==> config.mk <==
export PLATFORM = asap7
export DESIGN_NAME = lsu_ctrl
export DESIGN_NICKNAME = d
export VERILOG_FILES = /design/src/rtl/rv_mem_pkg.sv /design/src/rtl/load_align.sv /design/src/rtl/lsu_ctrl.sv
export SDC_FILE = /design/constraint.sdc
export NUM_CORES = 1
export LEC_CHECK = 0
export ABC_AREA = 1
export ABC_CLOCK_PERIOD_IN_PS = 180
export BUFFER_PORTS_ARGS = -buffer_cell BUFx2_ASAP7_75t_R
export CAP_MARGIN = 20
export CORE_ASPECT_RATIO = 1.75
export CORE_MARGIN = 2.5
export CORE_UTILIZATION = 35
export CORNER = BC
export CTS_CLUSTER_DIAMETER = 25
export DETAILED_ROUTE_END_ITERATION = 8
export HOLD_SLACK_MARGIN = 3.0
export SLEW_MARGIN = 20
export SYNTH_ARGS = -nofsm -noshare
export SYNTH_HDL_FRONTEND = slang
export SYNTH_HIERARCHICAL = 1
export SYNTH_MINIMUM_KEEP_SIZE = 0
export SYNTH_SLANG_ARGS = --single-unit
==> constraint.sdc <==
# times in ps, capacitances in fF
create_clock -name clk -period 180 [get_ports clk]
set_input_delay 36 -clock clk [delete_from_list [all_inputs] [get_ports clk]]
set_output_delay 36 -clock clk [all_outputs]
set_load 1 [all_outputs]
==> src/rtl/rv_mem_pkg.sv <==
// Shared load/store encodings, FSM states and request metadata for the data-memory path.
// Pure declarations; no timing or flow control of its own.
package rv_mem_pkg;

    localparam logic [2:0] F3_B  = 3'b000;
    localparam logic [2:0] F3_H  = 3'b001;
    localparam logic [2:0] F3_W  = 3'b010;
    localparam logic [2:0] F3_BU = 3'b100;
    localparam logic [2:0] F3_HU = 3'b101;

    localparam int TIMEOUT_DEF = 255;

    typedef enum logic [1:0] {
        S_IDLE = 2'd0,
        S_REQ  = 2'd1,
        S_WAIT = 2'd2,
        S_RESP = 2'd3
    } lsu_state_t;

    typedef struct packed {
        logic       we;
        logic [2:0] funct3;
        logic [1:0] off;
    } req_meta_t;

    // Reserved funct3 codes are treated as misaligned so they never reach memory.
    function automatic logic is_misaligned(input logic [2:0] funct3, input logic [1:0] off);
        logic bad;
        bad = 1'b0;
        case (funct3)
            F3_B, F3_BU: bad = 1'b0;
            F3_H, F3_HU: bad = off[0];
            F3_W:        bad = (off != 2'b00);
            default:     bad = 1'b1;
        endcase
        return bad;
    endfunction

endpackage

==> src/rtl/load_align.sv <==
// Extracts the addressed byte/half from a read word and sign- or zero-extends it.
// Combinational, zero latency; no flow control.
module load_align
    import rv_mem_pkg::*;
(
    input  logic [31:0] rdata,
    input  logic [1:0]  off,
    input  logic [2:0]  funct3,
    output logic [31:0] result
);

    logic [7:0]  byte_v;
    logic [15:0] half_v;

    always_comb begin
        byte_v = rdata[7:0];
        case (off)
            2'd0: byte_v = rdata[7:0];
            2'd1: byte_v = rdata[15:8];
            2'd2: byte_v = rdata[23:16];
            2'd3: byte_v = rdata[31:24];
            default: byte_v = rdata[7:0];
        endcase
        half_v = off[1] ? rdata[31:16] : rdata[15:0];

        case (funct3)
            F3_B:    result = {{24{byte_v[7]}}, byte_v};
            F3_BU:   result = {24'h0, byte_v};
            F3_H:    result = {{16{half_v[15]}}, half_v};
            F3_HU:   result = {16'h0, half_v};
            default: result = rdata;
        endcase
    end

endmodule

==> src/rtl/lsu_ctrl.sv <==
// Load/store sequencer: one request at a time onto a req/gnt + rvalid word port, with timeout.
// Latency accept->resp_valid 3 cycles with no wait states (1 if misaligned); req_ready only in IDLE.
module lsu_ctrl
    import rv_mem_pkg::*;
#(
    parameter int TIMEOUT = TIMEOUT_DEF,
    parameter int CNT_W   = 16
) (
    input  logic        clk,
    input  logic        reset,
    input  logic        req_valid,
    output logic        req_ready,
    input  logic        req_we,
    input  logic [2:0]  req_funct3,
    input  logic [31:0] req_addr,
    input  logic [31:0] req_wdata,
    output logic        mem_req,
    output logic        mem_we,
    output logic [31:0] mem_addr,
    output logic [31:0] mem_wdata,
    output logic [3:0]  mem_wstrb,
    input  logic        mem_gnt,
    input  logic        mem_rvalid,
    input  logic [31:0] mem_rdata,
    output logic        resp_valid,
    output logic        resp_err,
    output logic [31:0] resp_data,
    output logic        busy
);

    localparam logic [CNT_W-1:0] CNT_LAST = CNT_W'(TIMEOUT - 1);

    lsu_state_t       state_q, state_d;
    logic [CNT_W-1:0] cnt_q;
    req_meta_t        meta_q;
    logic [31:0]      addr_q, wdata_q, resp_data_q;
    logic [3:0]       wstrb_q;
    logic             resp_err_q;

    logic        accept, set_resp, resp_err_n, timeout;
    logic [31:0] resp_data_n, wdata_n, load_val;
    logic [3:0]  wstrb_n;

    load_align u_align (
        .rdata  (mem_rdata),
        .off    (meta_q.off),
        .funct3 (meta_q.funct3),
        .result (load_val)
    );

    // Replicate store data across lanes so the strobe alone selects the target bytes.
    always_comb begin
        wdata_n = req_wdata;
        wstrb_n = 4'b1111;
        case (req_funct3[1:0])
            2'b00: begin
                wdata_n = {4{req_wdata[7:0]}};
                wstrb_n = 4'b0001 << req_addr[1:0];
            end
            2'b01: begin
                wdata_n = {2{req_wdata[15:0]}};
                wstrb_n = 4'b0011 << req_addr[1:0];
            end
            default: begin
                wdata_n = req_wdata;
                wstrb_n = 4'b1111;
            end
        endcase
        if (!req_we) begin
            wdata_n = 32'h0;
            wstrb_n = 4'b0000;
        end
    end

    assign timeout = (cnt_q == CNT_LAST);

    always_comb begin
        state_d     = state_q;
        accept      = 1'b0;
        set_resp    = 1'b0;
        resp_err_n  = 1'b0;
        resp_data_n = 32'h0;
        case (state_q)
            S_IDLE: begin
                if (req_valid) begin
                    accept = 1'b1;
                    if (is_misaligned(req_funct3, req_addr[1:0])) begin
                        state_d    = S_RESP;
                        set_resp   = 1'b1;
                        resp_err_n = 1'b1;
                    end else begin
                        state_d = S_REQ;
                    end
                end
            end
            S_REQ: begin
                if (timeout) begin
                    state_d    = S_RESP;
                    set_resp   = 1'b1;
                    resp_err_n = 1'b1;
                end else if (mem_gnt) begin
                    state_d = S_WAIT;
                end
            end
            S_WAIT: begin
                // A response arriving on the last counted cycle still completes normally.
                if (mem_rvalid) begin
                    state_d     = S_RESP;
                    set_resp    = 1'b1;
                    resp_data_n = meta_q.we ? 32'h0 : load_val;
                end else if (timeout) begin
                    state_d    = S_RESP;
                    set_resp   = 1'b1;
                    resp_err_n = 1'b1;
                end
            end
            S_RESP: state_d = S_IDLE;
            default: state_d = S_IDLE;
        endcase
    end

    always_ff @(posedge clk) begin
        if (reset) begin
            state_q     <= S_IDLE;
            cnt_q       <= '0;
            meta_q      <= '0;
            addr_q      <= 32'h0;
            wdata_q     <= 32'h0;
            wstrb_q     <= 4'h0;
            resp_err_q  <= 1'b0;
            resp_data_q <= 32'h0;
        end else begin
            state_q <= state_d;
            if (accept) begin
                cnt_q       <= '0;
                meta_q.we     <= req_we;
                meta_q.funct3 <= req_funct3;
                meta_q.off    <= req_addr[1:0];
                addr_q      <= {req_addr[31:2], 2'b00};
                wdata_q     <= wdata_n;
                wstrb_q     <= wstrb_n;
            end else if (state_q == S_REQ || state_q == S_WAIT) begin
                cnt_q <= cnt_q + 1'b1;
            end
            if (set_resp) begin
                resp_err_q  <= resp_err_n;
                resp_data_q <= resp_data_n;
            end
        end
    end

    assign req_ready  = (state_q == S_IDLE);
    assign busy       = (state_q != S_IDLE);
    assign mem_req    = (state_q == S_REQ);
    assign mem_we     = (state_q == S_REQ) && meta_q.we;
    assign mem_addr   = addr_q;
    assign mem_wdata  = wdata_q;
    assign mem_wstrb  = wstrb_q;
    assign resp_valid = (state_q == S_RESP);
    assign resp_err   = resp_err_q;
    assign resp_data  = resp_data_q;

endmodule

# Yosys cells after proc, flatten, opt, wreduce, memory -nomap -nowiden
# Cells that the tools add are included.
dict set report word_totals {
  word_cells 73
  reg_bits 123
  output_inout_bits 106
}
dict set report classes {
  n_shift 2
  n_mux 29
  n_eq_ne 18
  reduce_logical 13
  addsub 1
}
# op n
set op_table {}
lappend op_table {{32-bit 2-to-1 mux} 4}
lappend op_table {{32-bit case mux with 4 select lines} 1}
lappend op_table {{32-bit case mux with 2 select lines} 1}
lappend op_table {{8-bit case mux with 4 select lines} 1}
lappend op_table {{16-bit by 1-bit adder with 16-bit output, second input constant} 1}
lappend op_table {{16-bit by 8-bit equality test with 1-bit output, second input constant} 1}
lappend op_table {{16-bit 2-to-1 mux} 1}
lappend op_table {{3-bit equality test, second input constant} 4}
lappend op_table {{2-bit 2-to-1 mux} 6}
lappend op_table {{1-bit 2-to-1 mux} 9}
lappend op_table {{1-bit case mux with 3 select lines} 3}
lappend op_table {{2-bit equality test, second input constant} 4}
lappend op_table {{2-bit case mux with 4 select lines} 1}
lappend op_table {{4-bit case mux with 2 select lines} 1}
lappend op_table {{2-bit by 1-bit equality test with 1-bit output, second input constant} 3}
lappend op_table {{3-bit by 1-bit equality test with 1-bit output, second input constant} 2}
lappend op_table {{2-bit logical NOT} 3}
lappend op_table {{3-bit logical NOT} 2}
lappend op_table {{2-bit OR reduction} 3}
lappend op_table {{4-bit 2-to-1 mux} 1}
lappend op_table {{2-bit nonzero test} 2}
lappend op_table {{1-bit by 2-bit left shift with 4-bit output, first input constant} 1}
lappend op_table {{2-bit by 2-bit left shift with 4-bit output, first input constant} 1}
lappend op_table {{3-bit by 2-bit equality test with 1-bit output, second input constant} 1}
lappend op_table {{other kinds (6)} 6}

# Longest topological paths before layout
# Gate-level depths: netlist of the first run.
dict set report logic_depth {
  ltp_word 8
  mapped_depth 11
  depth_no_buf 9
}

# By module
# Netlist of the first run, hierarchy kept.
# module area_each_um2 instances cells_per_inst
set modules_own_cells {}
lappend modules_own_cells {lsu_ctrl 85.789 1 662}
lappend modules_own_cells {load_align 16.752 1 137}

# Worst setup path after synthesis of the first run
# OpenSTA, ideal clock, no wires.
dict set report synth_timing {
  path_kind {reg2reg}
  start {register meta_q[2] (netlist name)}
  end {register resp_data_q[16] (netlist: resp_data[16])}
  path_stages_with_launch 10
  path_slack_ps -20.1
  n_path_buf 1
  arrival_ps 188.4
  required_time_ps 168.4
  path_cell_list {DFFHQNx1 > INVx1 > INVx1 > NOR2x2 > AND3x4 > NAND2x2 > BUFx12f > NAND3x2 > NAND2x1 > AOI21x1}
}
dict set report synth_via {
  elab_chain_cells 5
  elab_cells_between_ends 8
  classes_between {3 x eq/ne; 4 x mux; 1 x reduce/logical}
}
# item line_no
set synth_lines {}
lappend synth_lines {{3-bit equality test, or another cell as far along} load_align.sv:26} ;# case (funct3)
lappend synth_lines {{32-bit case mux with 4 select lines *} load_align.sv:26}
lappend synth_lines {{net load_val[16]} lsu_ctrl.sv:41} ;# logic [31:0] resp_data_n, wdata_n, load_val;
lappend synth_lines {{32-bit 2-to-1 mux *} lsu_ctrl.sv:110} ;# resp_data_n = meta_q.we ? 32'h0 : load_val;
lappend synth_lines {{32-bit 2-to-1 mux *} lsu_ctrl.sv:107} ;# if (mem_rvalid) begin
lappend synth_lines {{32-bit 2-to-1 mux *} lsu_ctrl.sv:83} ;# case (state_q)
lappend synth_lines {{end signal: assignment} lsu_ctrl.sv:147} ;# resp_data_q <= resp_data_n;
lappend synth_lines {{end: declaration} lsu_ctrl.sv:36} ;# logic [31:0] addr_q, wdata_q, resp_data_q;
# Mark *: on every way through the listed nets, which the timed path passes. The rest lies on a longest branch.
# A chain may end at the register's enable or synchronous reset.

# Worst setup path in the final report of the first run
dict set report layout_timing {
  start {register state_q[0]}
  end {register cnt_q[5]}
}
dict set report layout_via {
  elab_chain_cells 3
  elab_cells_between_ends 6
  classes_between {2 x eq/ne; 1 x mux; 3 x reduce/logical}
}
# item line_no
set layout_lines {}
lappend layout_lines {{start: declaration} lsu_ctrl.sv:33} ;# lsu_state_t state_q, state_d;
lappend layout_lines {{start signal: assignment} lsu_ctrl.sv:133} ;# state_q <= state_d;
lappend layout_lines {{2-bit logical NOT} lsu_ctrl.sv:83}
lappend layout_lines {{1-bit 2-to-1 mux} lsu_ctrl.sv:83}
lappend layout_lines {{2-bit OR reduction (no line)} -}
lappend layout_lines {{end signal: assignment} lsu_ctrl.sv:143} ;# cnt_q <= cnt_q + 1'b1;
lappend layout_lines {{end: declaration} lsu_ctrl.sv:34} ;# logic [CNT_W-1:0] cnt_q;
# Parallel ways exist; a longest one is shown, timed or not.

==> metrics.csv, run 1 <==
metric,value,unit
status,"finished, violations left",
violations,setup timing,
final_layout_size_suffix_gt1_share,52.5,%
portBuffers,208,
setup_slack,-21.1,ps
path_class,reg2reg,
cts_sinks,123,
track_usage,7.33,%
synth_warnings,33,
ir_worst_vdd,12.4,mV
cp.arrival,249,ps
grt-ovfl-total,0,
num_io_pins,211,
critPathMaxFanout,7,
ff_latch_area,35.9,sq um
synth_cell_types,35,
p_per_area,34200,mW/mm^2
syn_inst,799,
maxSlewHeadroom,49.4,%
remaining_drc_errors,0,
numCtsBuffers,17,
globalplace.congestion,0.578,
hp-start,req_funct3[2],
routed_wl,3070,um
setup-violations-final,116,
synth_compound_area_share,24.7,%
post-place-ws,-18.2,ps
fp.dieH,27.6,um
clk_pin_slew,9,ps
reg2reg_from,state_q[0],
finalHoldViolations,0,
worstPathRequired,228,ps
syn_area,103,sq um
reg2regPathDepth,10,
r2r-end,cnt_q[5],
synth_area_per_cell,0.128,sq um
num_vias,8327,
core-area,288,sq um
finalNetCount,1273,
rsz0062_at_grt,true,
grt_pass1_vias,7840,
synth-xor-area-share,0.327,%
final_area,145,sq um
n_antenna_cell,0,
timing.final.crit_share,112,%
period_needed,201,ps
area_delta_synth_final,41.5,%
synth-adder-area-share,0,%
min_to,meta_q[4],
grt_pass1_wl,4450,um
grt_max_degree,64,
finalPower,4.96,mW
synth-simple-area-share,28.0,%
synth_comb_area_leader,simple AND/OR/NAND/NOR gates,
r2r_setup_slack,-21,ps
cap_violations,0,
dieArea,496,sq um
antenna_left,0,
setup_tns,-1484,ps
first_pass_iters,4,
cts_max_level,4,
p_leak,99.4,nW
wl_per_cell,2.28,um
hp-class,in2reg,
hold_depth,3,
viasPerCell,6.19,
placed_area,126,sq um
ctsLongestPathBuffers,2,
slew_viol_final,0,
finalClockSkew,4.92,ps
fp-row-count,83,
dp_hpwl,2350,um
cts_root_buf,BUFx8,
insertion_delay,60,ps
end_kind,flip-flop,
start_kind,flip-flop,
ys_ff_latch,123,
multiInputGateArea,55.9,sq um
worstMarginPinSlew,162,ps
die_x,17.9,um
fmax,4970,MHz
cts_tree,built,
fill_cells,1472,
start_util,35.6,%
drt_iter0_markers,206,
ys_seq_area_share,35.0,%
==> synth_stat cells (all sizes together) <==
cell type,n,share of area [%]
AND3,18,1.9
BUF,54,5.6
AO221,8,1.1
TIELO,1,0.043
DFFHQN,123,35
AOI22,14,2.0
NAND2,103,9.7
AO21,46,3.9
XOR2,1,0.16
XNOR2,1,0.17
INV,144,6.3
OAI21,6,0.68
AND2,36,3.1
NOR3,2,0.31
OR4,1,0.10
OA21,72,7.2
NOR2,29,2.9
AO32,28,3.2
OA211,1,0.11
AO22,9,1.2
AOI21,47,5.3
NAND3,52,9.8
OR2,3,0.26
==> routing by layer <==
metal	GRT usage, %	wire length, um	part of all wire [%]	up-vias
M7	0	0	0	-
M6	0	0	0	0
M5	2.73	121	3.9	0
M4	5.52	463	15	86
M3	14.0	1420	46	506
M2	13.8	1060	35	4405
M1	-	-	-	3330
==> state kept, by name (all words and copies together) (netlist names) <==
register   flops
resp_err       1
mem_wstrb      4
state_q        2
mem_wdata     32
mem_addr      30
resp_data     32
meta_q         6
cnt_q         16
==> where the power goes <==
group	internal [mW]	switching, mW	leakage, nW
combinational	0.920	0.983	71.3
clock	1.19	0.564	7.95
sequential	1.26	0.0409	20.2
total	3.37	1.59	99.4
==> layout by cell type, fill, tap and decap left out, types with 5 or more instances in the layout <==
| master | n |
|---|---|
| OAI21x1 | 6 |
| NAND3x2 | 20 |
| NAND3x1 | 32 |
| AO21x1 | 46 |
| OA21x2 | 72 |
| AND3x1 | 15 |
| AO32x1 | 28 |
| AO221x1 | 8 |
| NOR2x2 | 10 |
| AOI21x1 | 47 |
| INVx1 | 132 |
| AND2x2 | 34 |
| DFFHQNx1 | 121 |
| AOI22x1 | 14 |
| BUFx16f | 16 |
| BUFx6f | 32 |
| BUFx3 | 73 |
| NAND2x2 | 17 |
| INVx2 | 6 |
| BUFx2 | 290 |
| NAND2x1 | 86 |
| AO22x2 | 8 |
| BUFx24 | 5 |
| NOR2x1 | 19 |
==> worst max path at each step <==
| stage | from | slack, ps | depth (start not counted) | to |
|---|---|---|---|---|
| after CTS | state_q[0] | -19 | 5 | busy |
| after global placement | meta_q[1] | -18 | 10 | resp_data[31] |
| after floorplan | meta_q[1] | -19 | 11 | resp_data[28] |
| after detailed placement | meta_q[1] | -18 | 10 | resp_data[31] |
| final | state_q[0] | -21 | 10 | cnt_q[5] |
| after global routing | state_q[0] | -27 | 10 | cnt_q[12] |
==> through the flow <==
stage / instances / utilization, % / hold WS, ps
after floorplan: 800 / - / 38.3
after global placement: 1206 / 43.7 / 45.3
after detailed placement: 1206 / 43.7 / 44.9
after CTS: 1331 / 49.6 / 3.20
after global routing: 1346 / 50.4 / 3.92
final: 1346 / 50.4 / 7.05
==> what timing repair did <==
| action | CTS | global route |
|---|---|---|
| setup endpoints to repair | 37 | 104 |
| pin swaps | 10 | 15 |
| setup buffers | 9 | 9 |
| gates resized for setup | 38 | 29 |
| cloned | 0 | 6 |
| hold buffers | 86 | 0 |
| hold endpoints to repair | 62 | 0 |
==> layout make-up <==
| type | instances | area share, % |
|---|---|---|
| Timing Repair Buffer | 401 | 23.2 |
| Tie cell | 2 | 0.0603 |
| Multi-Input combinational cell | 479 | 38.5 |
| Tap cell | 166 | 3.34 |
| Clock buffer | 23 | 4.99 |
| Inverter | 144 | 4.58 |
| Sequential cell | 123 | 24.7 |
| Clock inverter | 8 | 0.542 |
==> worst max-delay path, cell delays in order, from the launching register on <==
cell,delay (ps)
DFFHQNx1,38
BUFx3,17
BUFx3,13
AND3x4,19
BUFx3,14
BUFx6f,14
BUFx12f,14
NOR2x2,14
INVx4,12
AO21x1,21
AOI21x1,9
==> kinds of logic after synthesis <==
logic type,count (synthesis)
DFF,123
and+or+nand+nor,244
buffers and inverters,198
other,1
xor gates and xnor gates,2
AOI/OAI and AO/OA,231
(Power assumes the default switching activity.)
==> run 2, diff against run 1 <==
--- a/config.mk
+++ b/config.mk
@@ -6,7 +6,7 @@
 export NUM_CORES = 1
 export LEC_CHECK = 0
 export ABC_AREA = 1
-export ABC_CLOCK_PERIOD_IN_PS = 180
+export ABC_CLOCK_PERIOD_IN_PS = 195
 export BUFFER_PORTS_ARGS = -buffer_cell BUFx2_ASAP7_75t_R
 export CAP_MARGIN = 20
 export CORE_ASPECT_RATIO = 1.75
==> constraint.sdc (replaced) <==
# times in ps, capacitances in fF
create_clock -name clk -period 195 [get_ports clk]
set_input_delay 39 -clock clk [delete_from_list [all_inputs] [get_ports clk]]
set_output_delay 39 -clock clk [all_outputs]
set_load 1 [all_outputs]
==> run 2 against run 1 <==
The flow still finishes with violations (setup timing). Via count is 5.4% lower. Clock skew is 1.0 ps higher. Clock power shrank 4%. Final cell count fell by 5.2%. Die area unchanged. Global-route usage is 0.15 points lower. Combinational power is 17% lower. Sequential cell count unchanged. Core utilization shrank 2.4 points. Register-to-register slack gained 17 ps. Worst hold slack worse by 1.2 ps.
==> metrics.csv, run 2 (synthesized netlist as in run 1, its figures left out) <==
metric,value,unit,change
p_per_area,32300,mW/mm^2,-5.6%
portBuffers,208,,unchanged
p_leak,93.1,nW,-6.4%
fmax,5000,MHz,
fp-row-count,83,,unchanged
final_cells,1276,,-5.2%
final_common_cell,BUFx2,,
placed_area,122,sq um,-3.1%
grt_pass1_wl,4340,um,-2.3%
maxSlewHeadroom,53.6,%,+4.2 points
setup_slack,-4.89,ps,+16.2 ps
clk_pin_slew,10,ps,about the same
worstPathRequired,156,ps,-72 ps
cp.arrival,161,ps,-88 ps
violations,setup timing,,
grt-ovfl-total,0,,unchanged
numCtsBuffers,17,,unchanged
status,"finished, violations left",,
setup-violations-final,30,,-74%
m3_length,1390,um,-2.2%
cts_sinks,123,,unchanged
track_usage,7.18,%,-0.15 points
ctsLongestPathBuffers,2,,unchanged
cts_max_level,4,,unchanged
globalplace.congestion,0.567,,-1.9%
fp.dieH,27.6,um,unchanged
remaining_drc_errors,0,,unchanged
finalNetCount,1202,,-5.6%
fin_util,48.0,%,-2.4 points
finalHoldViolations,0,,unchanged
antenna_left,0,,unchanged
critPathMaxFanout,5,,-2
drt-m2-wl,997,um,-6.2%
final_layout_size_suffix_gt1_share,48.6,%,-3.9 points
critPathMaxStageDelay,49,ps,+12 ps
finalClockSkew,5.94,ps,+1.02 ps
routed_wl,2950,um,-3.7%
dp_cells,1168,,-3.2%
slew_viol_final,0,,unchanged
n_antenna_cell,0,,unchanged
viasPerCell,6.17,,-0.25%
first_pass_iters,4,,unchanged
dp_hpwl,2310,um,-1.4%
path_class,reg2out,,
num_io_pins,211,,unchanged
start_kind,flip-flop,,
routed-wl-m4,474,um,+2.4%
slowest_stage,DFFHQNx2,,
cts_tree,built,,
final_area,138,sq um,-4.8%
core-area,288,sq um,unchanged
start_util,35.6,%,unchanged
grt_pass1_vias,7524,,-4.0%
insertion_delay,61,ps,about the same
wl_per_cell,2.31,um,+1.6%
finalPower,4.46,mW,-10%
area_delta_synth_final,34.8,%,
worstMarginPinSlew,148,ps,-13.3 ps
end_kind,output port,,
hp-class,in2reg,,
timing.final.crit_share,103,%,
dieArea,496,sq um,unchanged
num_vias,7874,,-5.4%
setup_tns,-65.4,ps,+1418 ps
drt_iter0_markers,157,,-24%
ir_worst_vdd,9.83,mV,-20%
rsz0062_at_grt,true,,
cap_violations,0,,unchanged
period_needed,200,ps,
path_cells,BUFx3 > AND2x4 > INVx4 > BUFx6f,,
grt_max_degree,64,,unchanged
layout_common_cells,"BUFx2 (263), INVx1 (134), DFFHQNx1 (122)",,
die_x,17.9,um,unchanged
cts_root_buf,BUFx8,,
run 2: area by class of cell:
cell class                      count  area, sq um
Sequential cell                   123         35.9
Clock inverter                      7        0.685
Inverter                          144         6.58
Multi-Input combinational cell    477         55.8
Fill cell                        1505          150
Clock buffer                       25         7.71
Tap cell                          166         4.84
Tie cell                            2       0.0875
Timing Repair Buffer              332         26.6
run 2: final timing paths:
check,startpoint,end,slack (ps),depth (start not counted)
min,req_addr[24],mem_addr[24],6,3
max reg2reg,state_q[1],resp_data[7],-4,8
max,state_q[1],busy,-5,4
min reg2reg,mem_wdata[31],mem_wdata[31],46,2
run 2: repair_timing:
item,CTS,global route
cloned,1,1
setup endpoints to repair,30,38
hold buffers,59,0
setup buffers,8,7
pin swaps,1,17
resized for setup,16,18
hold endpoints to repair,42,0
run 2: where the power goes:
group	switching, mW	internal [mW]
sequential	0.0418	1.16
combinational	0.860	0.708
clock	0.521	1.17
total	1.42	3.04
run 2: worst max-delay path, delay by kind of cell (launching register included):
| kind | cells | cell delay, ps |
|---|---|---|
| flops | 1 | 49 |
| simple gates | 1 | 16 |
| buf+inv | 3 | 35 |
run 2: layer usage:
| metal | GRT usage (%) | share of wire, % | up-vias |
|---|---|---|---|
| M4 | 6.12 | 16 | 84 |
| M6 | 0 | 0 | 0 |
| M3 | 14.0 | 47 | 451 |
| M2 | 13.0 | 34 | 4158 |
| M1 | - | - | 3181 |
| M5 | 2.23 | 3.3 | 0 |
| M7 | 0 | 0 | - |
run 2: through the flow:
step,hold WS (ps),setup slack (ps)
3_5_place_dp,43.1,-2.90
5_1_grt,3.23,-11.5
2_1_floorplan,40.4,-4.48
3_3_place_gp,43.0,-1.73
6_report,5.90,-4.89
4_1_cts,3.18,-7.20
==> run 3, diff against run 2 <==
--- a/config.mk
+++ b/config.mk
@@ -6,10 +6,10 @@
 export NUM_CORES = 1
 export LEC_CHECK = 0
 export ABC_AREA = 1
-export ABC_CLOCK_PERIOD_IN_PS = 195
+export ABC_CLOCK_PERIOD_IN_PS = 200
 export BUFFER_PORTS_ARGS = -buffer_cell BUFx2_ASAP7_75t_R
 export CAP_MARGIN = 20
-export CORE_ASPECT_RATIO = 1.75
+export CORE_ASPECT_RATIO = 0.7
 export CORE_MARGIN = 2.5
 export CORE_UTILIZATION = 35
 export CORNER = BC
==> constraint.sdc (replaced) <==
# times in ps, capacitances in fF
create_clock -name clk -period 200 [get_ports clk]
set_input_delay 40 -clock clk [delete_from_list [all_inputs] [get_ports clk]]
set_output_delay 40 -clock clk [all_outputs]
set_load 1 [all_outputs]
==> run 3 against run 2 <==
The run still ends with setup timing unresolved. Sequential share of layout area up 0.69 points. Cell area down 2.5%. Core utilization down 0.97 points. Worst hold slack better by 1.6 ps. Via count up 2.5%. Largest cell class unchanged.
==> metrics.csv, run 3 (synthesized netlist as in run 1, its figures left out) <==
metric,value,unit,change
routed-wl-m4,412,um,-13%
num_vias,8074,,+2.5%
hp-start,req_wdata[28],,
first_pass_iters,4,,unchanged
ctsLongestPathBuffers,2,,unchanged
antenna_left,0,,unchanged
status,"finished, violations left",,
drt_iter0_markers,141,,-10%
dp_hpwl,2200,um,-4.9%
fp.dieH,19.3,um,-30%
slowest_stage,DFFHQNx2,,
grt_pass1_vias,7535,,+0.15%
rsz0062_at_grt,true,,
finalClockSkew,3.70,ps,-2.24 ps
period_needed,201,ps,
fill_cells,1422,,-5.5%
path_cells,BUFx6f > AND3x1 > BUFx3,,
reg2regPathDepth,8,,unchanged
insertion_delay,63,ps,+2 ps
n_antenna_cell,0,,unchanged
r2r_setup_slack,-0.4,ps,+4 ps
timing.final.crit_share,101,%,
p_leak,89.1,nW,-4.3%
dieArea,492,sq um,-0.80%
fmax,4970,MHz,
layout_common_cells,"BUFx2 (293), INVx1 (134), DFFHQNx1 (120)",,
critPathMaxStageDelay,51,ps,+2 ps
clk_pin_slew,13,ps,+3 ps
p_per_area,28600,mW/mm^2,-11%
grt_max_degree,45,,-30%
drt-m2-wl,1110,um,+12%
fp-row-count,52,,-37%
worstMarginPinSlew,125,ps,-23.0 ps
critPathMaxFanout,5,,unchanged
grt-ovfl-total,0,,unchanged
start_kind,flip-flop,,
slew_viol_final,0,,unchanged
cts_root_buf,BUFx4,,
r2r-end,resp_data[10],,
violations,setup timing,,
wl_per_cell,2.36,um,+2.1%
start_util,35.8,%,+0.18 points
hold_depth,3,,unchanged
core-area,287,sq um,-0.50%
cp.arrival,161,ps,about the same
worstPathRequired,160,ps,+4 ps
finalNetCount,1215,,+1.1%
min_to,mem_wdata[28],,
cap_violations,0,,unchanged
final_area,135,sq um,-2.5%
portBuffers,208,,unchanged
final_common_cell,BUFx2,,
area_delta_synth_final,31.4,%,
cts_tree,built,,
numCtsBuffers,17,,unchanged
ir_worst_vdd,10.8,mV,+9.4%
track_usage,6.97,%,-0.21 points
placed_area,119,sq um,-2.0%
maxSlewHeadroom,60.8,%,+7.2 points
viasPerCell,6.58,,+6.6%
cts_sinks,123,,unchanged
end_kind,output port,,
remaining_drc_errors,0,,unchanged
die_x,25.5,um,+42%
reg2reg_from,state_q[1],,
num_io_pins,211,,unchanged
grt_pass1_wl,4260,um,-2.0%
cts_max_level,4,,unchanged
globalplace.congestion,0.549,,-3.1%
finalHoldViolations,0,,unchanged
routed_wl,2900,um,-1.9%
hp-class,in2reg,,
final_layout_size_suffix_gt1_share,49.0,%,+0.42 points
setup-violations-final,5,,-83%
m3_length,1140,um,-18%
path_class,reg2out,,
fin_util,47.0,%,-0.97 points
setup_slack,-1.11,ps,+3.78 ps
==> run 3: cell count changes in the layout (fill, tap and decap cells not counted), sizes merged <==
| cell | before | now |
|---|---|---|
| INV | 151 | 152 |
| BUF | 357 | 366 |
| CKINVDC | 0 | 3 |
==> run 3: layout make-up <==
class / count / area [sq um] / share of cell area [%]
Sequential cell: 123 / 35.9 / 26.7
Timing Repair Buffer: 345 / 27.3 / 20.3
Multi-Input combinational cell: 477 / 55.4 / 41.2
Tie cell: 2 / 0.0875 / 0.0649
Tap cell: 104 / 3.03 / 2.25
Clock inverter: 11 / 1.76 / 1.31
Inverter: 144 / 6.56 / 4.87
Clock buffer: 21 / 4.59 / 3.41
==> run 3: repair_timing <==
action	CTS	global route
hold buffers	89	1
pin swaps	1	6
hold endpoints to repair	60	1
setup buffers	6	3
gates resized for setup	4	24
endpoints found under the setup margin	4	35
gates cloned	0	1
==> run 3: worst max-delay path by stage <==
stage	from	to	cells after the start
floorplan	meta_q[1]	resp_data[28]	11
global placement	meta_q[1]	resp_data[18]	10
detailed placement	meta_q[1]	resp_data[16]	10
CTS	state_q[0]	busy	4
global route	state_q[1]	mem_we	3
finish	state_q[1]	mem_we	3
==> run 3: through the flow <==
step | power [mW] | TNS [ps] | setup WS, ps | instances | hold WS, ps
after floorplan | 2.33 | 0 | 0.519 | 800 | 40.4
after global placement | 2.60 | 0 | 6.59 | 1095 | 42.5
after detailed placement | 2.60 | 0 | 5.38 | 1095 | 42.7
after CTS | 3.82 | -6.25 | -3.33 | 1222 | 3.06
after global routing | 3.98 | -80.3 | -7.69 | 1227 | 3.14
final | 3.86 | -2.32 | -1.11 | 1227 | 7.47
==> run 3: metal layers <==
metal | up-vias | track usage (%)
M7 | - | 0
M6 | 0 | 0
M5 | 2 | 3.40
M4 | 149 | 5.02
M3 | 488 | 11.4
M2 | 4225 | 14.8
M1 | 3210 | -
==> run 3: power breakdown <==
| group | leakage (nW) | switching [mW] | total (mW) | internal (mW) |
|---|---|---|---|---|
| combinational | 63.5 | 0.828 | 1.52 | 0.693 |
| sequential | 20.2 | 0.0416 | 1.17 | 1.13 |
| clock | 5.34 | 0.471 | 1.16 | 0.694 |
==> run 3: worst max-delay path, delay by kind of cell (launching register included) <==
| kind | cells | cell delay [ps] |
|---|---|---|
| buf+inv | 2 | 30 |
| flops | 1 | 51 |
| simple gates | 1 | 17 |
